--- src/rtl/glb_bank_ctrl.sv ---
// glb_bank_ctrl
//   Request-side controller for one GLB bank. Arbitrates a write channel and a
//   read channel (valid/ready) onto a single-port bank memory, expands byte
//   strobes into a per-bit write mask, and carries read tags alongside the
//   memory latency so each response leaves with its tag.
//
// Ports
//   clk, reset            clock, asynchronous active-high reset
//   wr_req_*              write request channel (addr, data, byte strobes)
//   rd_req_*              read request channel (addr, tag)
//   rd_rsp_*              read response (valid, data, tag); no backpressure
//   mem_*                 registered single-port memory interface; mem_data_out
//                         is the memory's read data, held between reads
module glb_bank_ctrl #(
  parameter int unsigned BANK_ADDR_WIDTH  = 17,
  parameter int unsigned BANK_DATA_WIDTH  = 64,
  parameter int unsigned BANK_BYTE_OFFSET = 3,
  parameter int unsigned MEM_RD_LATENCY   = 3,
  parameter int unsigned TAG_WIDTH        = 4,
  parameter int unsigned STARVE_MAX       = 4
) (
  input  logic                         clk,
  input  logic                         reset,

  input  logic                         wr_req_valid,
  output logic                         wr_req_ready,
  input  logic [BANK_ADDR_WIDTH-1:0]   wr_req_addr,
  input  logic [BANK_DATA_WIDTH-1:0]   wr_req_data,
  input  logic [BANK_DATA_WIDTH/8-1:0] wr_req_strb,

  input  logic                         rd_req_valid,
  output logic                         rd_req_ready,
  input  logic [BANK_ADDR_WIDTH-1:0]   rd_req_addr,
  input  logic [TAG_WIDTH-1:0]         rd_req_tag,

  output logic                         rd_rsp_valid,
  output logic [BANK_DATA_WIDTH-1:0]   rd_rsp_data,
  output logic [TAG_WIDTH-1:0]         rd_rsp_tag,

  output logic                         mem_ren,
  output logic                         mem_wen,
  output logic [BANK_ADDR_WIDTH-1:0]   mem_addr,
  output logic [BANK_DATA_WIDTH-1:0]   mem_data_in,
  output logic [BANK_DATA_WIDTH-1:0]   mem_data_in_bit_sel,
  input  logic [BANK_DATA_WIDTH-1:0]   mem_data_out
);

  localparam int unsigned BYTES_PER_WORD = 1 << BANK_BYTE_OFFSET;
  localparam int unsigned PIPE_DEPTH     = 1 + MEM_RD_LATENCY;
  localparam logic [3:0]  STARVE_LAST    = 4'(STARVE_MAX - 1);

  logic                                   rd_acc;
  logic                                   wr_acc;
  logic                                   wr_access;

  logic [3:0]                             starve_cnt_d, starve_cnt_q;
  logic                                   force_rd_d, force_rd_q;

  logic                                   mem_ren_d, mem_ren_q;
  logic                                   mem_wen_d, mem_wen_q;
  logic [BANK_ADDR_WIDTH-1:0]             mem_addr_d, mem_addr_q;
  logic [BANK_DATA_WIDTH-1:0]             mem_data_in_d, mem_data_in_q;
  logic [BANK_DATA_WIDTH-1:0]             bit_sel_d, bit_sel_q;

  logic [PIPE_DEPTH-1:0]                  pipe_vld_d, pipe_vld_q;
  logic [PIPE_DEPTH-1:0][TAG_WIDTH-1:0]   pipe_tag_d, pipe_tag_q;
  logic                                   rsp_valid_d, rsp_valid_q;
  logic [TAG_WIDTH-1:0]                   rsp_tag_d, rsp_tag_q;

  // Writes win by default; once a read has starved long enough the priority
  // flips until that read is taken. The two readies are never both usable.
  always_comb begin
    if (force_rd_q) begin
      rd_req_ready = 1'b1;
      wr_req_ready = ~rd_req_valid;
    end else begin
      wr_req_ready = 1'b1;
      rd_req_ready = ~wr_req_valid;
    end
  end

  assign rd_acc    = rd_req_valid & rd_req_ready;
  assign wr_acc    = wr_req_valid & wr_req_ready;
  // A write with no strobes completes its handshake but never reaches memory.
  assign wr_access = wr_acc & (|wr_req_strb);

  always_comb begin
    starve_cnt_d = starve_cnt_q;
    force_rd_d   = force_rd_q;
    if (rd_acc) begin
      starve_cnt_d = '0;
      force_rd_d   = 1'b0;
    end else if (rd_req_valid) begin
      if (starve_cnt_q == STARVE_LAST) begin
        starve_cnt_d = '0;
        force_rd_d   = 1'b1;
      end else begin
        starve_cnt_d = starve_cnt_q + 4'd1;
      end
    end
  end

  always_comb begin
    mem_ren_d     = rd_acc;
    mem_wen_d     = wr_access;
    mem_addr_d    = mem_addr_q;
    mem_data_in_d = mem_data_in_q;
    bit_sel_d     = bit_sel_q;
    if (rd_acc) begin
      mem_addr_d = rd_req_addr;
    end else if (wr_access) begin
      mem_addr_d    = wr_req_addr;
      mem_data_in_d = wr_req_data;
      for (int unsigned i = 0; i < BYTES_PER_WORD; i++) begin
        bit_sel_d[i*8 +: 8] = {8{wr_req_strb[i]}};
      end
    end
  end

  // Tag pipeline loads on acceptance; the registered response stage behind it
  // lines the tag up with the memory's data_out, one edge after the last stage.
  always_comb begin
    pipe_vld_d[0] = rd_acc;
    pipe_tag_d[0] = rd_req_tag;
    for (int unsigned i = 1; i < PIPE_DEPTH; i++) begin
      pipe_vld_d[i] = pipe_vld_q[i-1];
      pipe_tag_d[i] = pipe_tag_q[i-1];
    end
    rsp_valid_d = pipe_vld_q[PIPE_DEPTH-1];
    rsp_tag_d   = pipe_tag_q[PIPE_DEPTH-1];
  end

  always_ff @(posedge clk or posedge reset) begin
    if (reset) begin
      starve_cnt_q  <= '0;
      force_rd_q    <= 1'b0;
      mem_ren_q     <= 1'b0;
      mem_wen_q     <= 1'b0;
      mem_addr_q    <= '0;
      mem_data_in_q <= '0;
      bit_sel_q     <= '0;
      pipe_vld_q    <= '0;
      pipe_tag_q    <= '0;
      rsp_valid_q   <= 1'b0;
      rsp_tag_q     <= '0;
    end else begin
      starve_cnt_q  <= starve_cnt_d;
      force_rd_q    <= force_rd_d;
      mem_ren_q     <= mem_ren_d;
      mem_wen_q     <= mem_wen_d;
      mem_addr_q    <= mem_addr_d;
      mem_data_in_q <= mem_data_in_d;
      bit_sel_q     <= bit_sel_d;
      pipe_vld_q    <= pipe_vld_d;
      pipe_tag_q    <= pipe_tag_d;
      rsp_valid_q   <= rsp_valid_d;
      rsp_tag_q     <= rsp_tag_d;
    end
  end

  assign mem_ren             = mem_ren_q;
  assign mem_wen             = mem_wen_q;
  assign mem_addr            = mem_addr_q;
  assign mem_data_in         = mem_data_in_q;
  assign mem_data_in_bit_sel = bit_sel_q;
  assign rd_rsp_valid        = rsp_valid_q;
  assign rd_rsp_tag          = rsp_tag_q;
  assign rd_rsp_data         = mem_data_out;

endmodule

--- config.mk ---
export PLATFORM = ihp-sg13g2
export DESIGN_NAME = glb_bank_ctrl
export DESIGN_NICKNAME = d
export VERILOG_FILES = /design/src/rtl/glb_bank_ctrl.sv
export SDC_FILE = /design/constraint.sdc
export NUM_CORES = 1
export LEC_CHECK = 0
export ABC_AREA = 1
export BUFFER_PORTS_ARGS = -buffer_cell sg13g2_buf_2
export CAP_MARGIN = 40
export CORE_ASPECT_RATIO = 1.2
export CORE_MARGIN = 17
export CORE_UTILIZATION = 48
export DETAILED_ROUTE_END_ITERATION = 10
export GPL_TIMING_DRIVEN = 1
export HOLD_SLACK_MARGIN = 0.03
export PLACE_DENSITY = 0.94
export SLEW_MARGIN = 20
export SYNTH_ARGS = -nofsm -noshare
export SYNTH_HDL_FRONTEND = slang
export SYNTH_SLANG_ARGS = --single-unit
--- constraint.sdc ---
create_clock -name clk -period 6.35 [get_ports clk]
set_clock_uncertainty 0.2 [all_clocks]
set_input_delay 1.27 -clock clk [delete_from_list [all_inputs] [get_ports clk]]
set_output_delay 1.27 -clock clk [all_outputs]
set_load 0.05 [all_outputs]
=== After elaboration in Yosys (flattened, before gate mapping) ===
Index checks and enable logic that the tools add are counted.

* $add $sub $neg: 1
* Equal/unequal tests: 1
* Multiplexer cells: 10
* Bitwise logic cells: 6
* Reduce and logical (&&, ||, !) cells: 6

{| class="wikitable"
|+ Operators by type and width
! kind !! count
|-
| two-way mux 17 bit || 2
|-
| two-way mux 4 bit || 3
|-
| OR reduction 8 bit || 1
|-
| nonzero test 2 bit || 3
|-
| two-way mux 1 bit || 5
|-
| adder 4 x 1 -> 4 bit, second input constant || 1
|-
| equality test 4 x 2 -> 1 bit, second input constant || 1
|-
| AND reduction 2 bit || 2
|-
| bitwise AND 1 bit || 3
|-
| inverter 1 bit || 3
|}

* Bits in registers: 170
* Output and inout port bits: 218
* Word-level logic and storage cells: 38

=== Depth between registers and ports, before layout ===
Gate-level depths: netlist of the first run.

* Word-level depth: 6
* Mapped depth: 10

=== Least setup slack after synthesis of the first run ===
No wires, ideal clock.

* Path type: input port to output port
* Start: input port rd_req_valid
* End: output port wr_req_ready
* Data arrival time: 1.734 ns
* Data required time: 4.880 ns
* Setup slack: 3.146 ns
* Stages: 3
* Path buffers: 2
* Path through: nand2_1 -> buf_1 -> buf_1

* Cells in the longest elaborated chain, start to end: 2

{| class="wikitable"
|+ RTL lines
! item !! line !! RTL
|-
| start, declared || 31 || <nowiki>input logic rd_req_valid,</nowiki>
|-
| inverter 1 bit || 75 || <nowiki>wr_req_ready = ~rd_req_valid;</nowiki>
|-
| two-way mux 1 bit || 73 || <nowiki>if (force_rd_q) begin</nowiki>
|-
| end, declared || 26 || <nowiki>output logic wr_req_ready,</nowiki>
|}

Every way passes these cells.

=== Final worst setup path of the first run ===
Ends and elaborated chain as after synthesis.

==> flow_summary.toml, run 1 <==
[outcome]
status = "finished with violations"
violations = "max-fanout violations"

[floorplan]
die_h_um = 192.7
initial_core_util_pct = 49.41
n_tap_cell = 0
io_pins = 396
die_w_um = 166.2
dieArea_um2 = 32030
num_rows = 41
core-area_um2 = 20380

[worst_setup_path]
cp_common_cell = "buf_2"
crit_chain = "buf_2 > nand2_1 > buf_2"
crit_path_start_kind = "input pin"
required_ns = 4.88
crit_arrival_ns = 1.62
reg2reg_from = "force_rd_q$_DFFE_PP0P_"
crit_path_end_kind = "primary output"
path_class = "in -> out"
crit_family = "buffers and inverters"
crit_fanout = 7
critical-path-max-stage-delay_ns = 0.16
critPathBufInv = 2
cp_slowest_cell = "buf_2"
startpoint = "rd_req_valid"

[drt]
first_iter_violations = 350
wl_um = 28280
dr.pass1.iters = 5
drcViolationCount = 0
wl_metal3_um = 11250
via_per_inst = 5.795
ant_nets = 0
wire_per_inst_um = 31.81
num_vias = 5152
drt-metal2-wl_um = 15110
highest_layer = "Metal4"
dr_wl_metal4_um = 1929

[pwr]
powerDensity_nw_per_um2 = 203.0
p_leak_nw = 558.9
peakVddDrop_v = 0.001919

[sta]
drv_slew = 0
worst_slack_ns = 3.256
fmax_mhz = 323.2
drv_fanout = 1
period_minus_slack_ns = 3.094
max_slew_margin_pct = 89.88
worstMarginPinSlew_ns = 0.2539
setup_tns_ns = 0
hold_viol_final = 0
rsz0062_at_grt = "no"
timing.hold.ws_ns = 0.07989
finalCritPeriodShare_pct = 48.72
setup_violations = 0

[clocking]
cts_buffers = 49
clockRootBuffer = "buf_8"
clock_sinks = 120
cts_htree_levels = 5
cts_setup_buffers = 0
tritoncts = "built"
insertion_delay_ns = 0.36
clkTransAtPathRegs_ns = 0.02
clock_path_buffers = 3

[synthesis]
synth_common_cells = "nand2_1, buf_1, dfrbpq_1"
yosys_register_bits = 120
synth_comb_area_leader = "simple AND/OR/NAND/NOR gates"
synthMuxAreaShare_pct = 0
synth_compound_area_share_pct = 2.072
syn_area_per_cell_um2 = 16.14
synth_cell_type_count = 18
yosys.area.top_type = "dfrbpq_1"
ys_seq_area_share_pct = 58.37
syn_inst = 624
synthFlopType = "dfrbpq_1"
synth_fp_nets = 802
synth.most_common_cell = "nand2_1"
synth_area_um2 = 10070
yosysTopAreaCellShare_pct = 58.37
ys_warn_count = 1
synth_xor_area_share_pct = 0
ys_top_cells_by_area = "dfrbpq_1, nand2_1, buf_1"
yosys.area_share.simple_pct = 24.93

[flow_run]
cap_violations = 0

[place]
place_ws_ns = 3.257
gp_congestion = 0.5949
post-dp-hpwl_um = 20300
dpl_cell_area_um2 = 11690
port-buffer-count = 267
place_inst = 812

[global_routing]
antenna_found_initial = 0
grt_pass1_wl_um = 40230
grt_pass1_vias = 4995
grt_max_degree = 17
grt_overflow = 0
grt_use_total_pct = 11.53

[finish]
fin_nets = 1061
seq_area_um2 = 5879
multi_input_area_um2 = 2720
layout-drive-gt1-share_pct = 38.70
synthToLayoutAreaGrowth_pct = 34.70
fill_cells = 918
stdcell_count = 889
post-route-cell-area_um2 = 13570
n_antenna_cell = 0

[min_path]
hold_path.class = "reg -> reg"
hp-start = "mem_data_in[60]$_DFFE_PP0P_"
## state kept, by name, indices dropped and copies added (netlist names)
signal,flops
rd_rsp_valid,1
rd_rsp_tag,4
mem_data_in,64
force_rd_q,1
mem_addr,17
pipe_vld_q,4
rsp_tag_d,4
mem_wen,1
starve_cnt_q,4
pipe_tag_d,12
mem_data_in_bit_sel,8
## repair_timing
| action | in CTS | in global routing |
|---|---|---|
| hold endpoints to repair | 20 | 0 |
| hold buffers | 20 | 0 |
| resized for setup | 0 | 0 |
## worst reg2reg max path: stages, from the launching register on
cell and delay [ns]:
dfrbpq_1 0.19, nand2_1 0.07, buf_1 0.18, buf_1 0.19
buf_1 0.20, buf_1 0.22, buf_1 0.19, nand3_1 0.12
nand2_1 0.07
## metrics by stage
| stage | total power (W) | util, % |
|---|---|---|
| floorplan | 0.001586 | - |
| global placement | 0.001675 | 57.36 |
| detailed placement | 0.001689 | 57.36 |
| CTS | 0.002749 | 66.56 |
| global route | 0.002831 | 66.56 |
| finish | 0.002754 | 66.56 |
## cells in the final DEF (no fill, tap or decap), drive strengths merged
cell type | synthesis | final
nor2b | 19 | 19
nand2 | 167 | 167
buf | 153 | 390
nor4 | 1 | 1
dlygate4sd3 | 0 | 20
nor2 | 24 | 24
nor3 | 18 | 18
inv | 24 | 32
a21oi | 4 | 4
dfrbpq | 120 | 120
nand3 | 74 | 74
and3 | 1 | 1
o21ai | 19 | 19
## path summary, 6_finish.rpt
check | to | slack, ns | depth (start not counted)
max | wr_req_ready | 3.26 | 3
min | mem_data_in[60]$_DFFE_PP0P_ | 0.08 | 2
max reg2reg | mem_data_in[17]$_DFFE_PP0P_ | 4.58 | 8
min reg2reg | mem_data_in[60]$_DFFE_PP0P_ | 0.08 | 2
max in group asynchronous | mem_data_in_bit_sel[23]$_DFFE_PP0P_ | 4.05 | 5
min in group asynchronous | mem_data_in[52]$_DFFE_PP0P_ | 1.08 | 2
## cell type report
type                            instances  area share [%]
Sequential cell                       120           43.33
Timing Repair Buffer                  361           24.22
Inverter                               24          0.9897
Clock buffer                           49           11.09
Multi-Input combinational cell        327           20.05
Clock inverter                          8          0.3210
## power breakdown
group          switching [W]  internal, W
Sequential         0.0000354      0.00113
Combinational       0.000385     0.000151
Clock               0.000301     0.000749
Total               0.000721      0.00203
## routing by layer
metal | track usage [%] | up-vias
Metal1 | - | 2474
Metal2 | 31.20 | 2452
Metal3 | 15.80 | 226
Metal4 | 1.468 | 0
Metal5 | 0 | -
## cells by family after synthesis
logic type      after synthesis
simple gates                304
buf+inv                     177
flops                       120
compound gates               23
Power figures use the tool's default switching activity.
==> run 2: changes to the inputs <==
Settings changed: CORE_UTILIZATION 48 to 44, PLACE_DENSITY 0.94 to 0.88.
Clock period 6.35 ns to 2.95 ns, I/O delays scaled along.
==> run 2 against run 1 <==
The run still ends with max-fanout violations unresolved; via count decreased by 5.4%; critical endpoint unchanged; die area is 7.3% higher; first-iteration DRC count fell by 16%; register-to-register slack got worse by 3.2 ns; count of clock-buffer cells in the layout unchanged; sequential power rose by 110%; cell count down 0.45%; routed wire length down 7.4%; worst setup slack got worse by 2.3 ns.
==> flow_summary.toml, run 2 (synthesis gave the netlist of run 1 again) <==
[global_routing]
grt_use_total_pct = 9.731
grt_max_degree = 17
grt_pass1_vias = 4883
grt_pass1_wl_um = 37310
antenna_found_initial = 0
grt_overflow = 0

[drt]
dr_wl_metal4_um = 1029
ant_nets = 0
num_vias = 4874
first_iter_violations = 294
drcViolationCount = 0
wire_per_inst_um = 29.58
drt-metal2-wl_um = 14440
highest_layer = "Metal4"
wl_um = 26180
dr.pass1.iters = 4
via_per_inst = 5.507
wl_metal3_um = 10710

[floorplan]
num_rows = 43
die_w_um = 172.1
core-area_um2 = 22390
initial_core_util_pct = 44.98
io_pins = 396
die_h_um = 199.7
dieArea_um2 = 34380
n_tap_cell = 0

[worst_setup_path]
crit_path_start_kind = "input pin"
crit_family = "buffers and inverters"
path_class = "in -> out"
crit_fanout = 7
cp_slowest_cell = "buf_2"
crit_arrival_ns = 1.16
critPathBufInv = 3
critical-path-max-stage-delay_ns = 0.17
required_ns = 2.16
crit_chain = "buf_2 > nand2_1 > buf_1 > buf_2"
crit_path_end_kind = "primary output"
cp_common_cell = "buf_2"

[sta]
worstMarginPinSlew_ns = 0.2553
hold_viol_final = 0
max_slew_margin_pct = 89.82
worst_slack_ns = 1.004
rsz0062_at_grt = "no"
finalCritPeriodShare_pct = 65.98
drv_slew = 0
fmax_mhz = 513.8
period_minus_slack_ns = 1.946
setup_violations = 0
setup_tns_ns = 0
drv_fanout = 1

[clocking]
cts_buffers = 49
insertion_delay_ns = 0.36
cts_htree_levels = 5
cts_resized = 0
clockRootBuffer = "buf_8"
tritoncts = "built"
clkTransAtPathRegs_ns = 0.02
clock_sinks = 120
clock_path_buffers = 3

[finish]
synthToLayoutAreaGrowth_pct = 34.46
fin_nets = 1057
layout-drive-gt1-share_pct = 39.21
fill_cells = 1115
largest_register_ffs = 64
n_antenna_cell = 0
layout_common_cells = "buf_2, nand2_1, dfrbpq_1"
layout_commonest_cell = "buf_2"

[min_path]
hold_path.class = "reg -> reg"

[place]
place_ws_ns = 0.7689
post-dp-hpwl_um = 19640
port-buffer-count = 267
gp_congestion = 0.5450

[pwr]
peakVddDrop_v = 0.009866
powerDensity_nw_per_um2 = 436.0
p_leak_nw = 675.3

[flow_run]
cap_violations = 0

[outcome]
status = "finished with violations"
violations = "max-fanout violations"
[run 2: routing by layer]
layer | vias up | GRT usage [%]
Metal3 | 148 | 13.65
Metal1 | 2464 | -
Metal4 | 0 | 0.6257
Metal2 | 2262 | 26.02
Metal5 | - | 0
[run 2: metrics by stage]
step | cell area (um2) | std cells | utilization [%] | total power (W) | hold slack [ns]
after CTS | 13540 | 885 | 60.48 | 0.005904 | 0.08563
after global routing | 13540 | 885 | 60.48 | 0.006068 | 0.09518
after global placement | 11670 | 808 | 52.11 | 0.003608 | -0.01629
final | 13540 | 885 | 60.48 | 0.005904 | 0.08358
after detailed placement | 11670 | 808 | 52.11 | 0.003632 | -0.01578
after floorplan | 10070 | 624 | - | 0.003405 | -0.01642
[run 2: area by class of cell]
type / count / area (um2) / share of cell area (%)
sequential: 120 / 5879 / 43.41
timing repair buffer: 357 / 3260 / 24.08
multi-input combinational: 327 / 2720 / 20.08
clock buffer: 49 / 1504 / 11.11
inverter: 24 / 136.1 / 1.005
clock inverter: 8 / 43.55 / 0.3215
[run 2: path summary, 6_finish.rpt]
check | start | to | slack (ns) | depth (start not counted)
worst max-delay path | rd_req_valid | wr_req_ready | 1.00 | 4
worst min-delay path | mem_data_in[9]$_DFFE_PP0P_ | mem_data_in[9]$_DFFE_PP0P_ | 0.08 | 2
worst max register to register | force_rd_q$_DFFE_PP0P_ | mem_data_in[23]$_DFFE_PP0P_ | 1.40 | 7
worst min register to register | mem_data_in[9]$_DFFE_PP0P_ | mem_data_in[9]$_DFFE_PP0P_ | 0.08 | 2
max in group asynchronous | reset | mem_data_in[32]$_DFFE_PP0P_ | 1.47 | 5
min in group asynchronous | reset | mem_data_in[53]$_DFFE_PP0P_ | 0.31 | 2
[run 2: report_power, final]
part | internal, W | total [W] | switching, W
logic | 0.000323 | 0.00114 | 0.000815
registers | 0.00244 | 0.00251 | 0.0000703
clock network | 0.00161 | 0.00226 | 0.000646
total | 0.00437 | 0.00590 | 0.00153
[run 2: repair_timing]
item / 4_1_cts / 5_1_grt
setup buffers: 0 / 0
endpoints found under the hold margin: 20 / 0
hold buffers: 20 / 0
[run 2: worst reg2reg max path, stage by stage (launching register included)]
cell      delay (ns)
dfrbpq_1        0.18
nand2_1         0.10
buf_1           0.17
buf_1           0.18
buf_1           0.20
buf_1           0.20
nand3_1         0.14
nand2_1         0.06
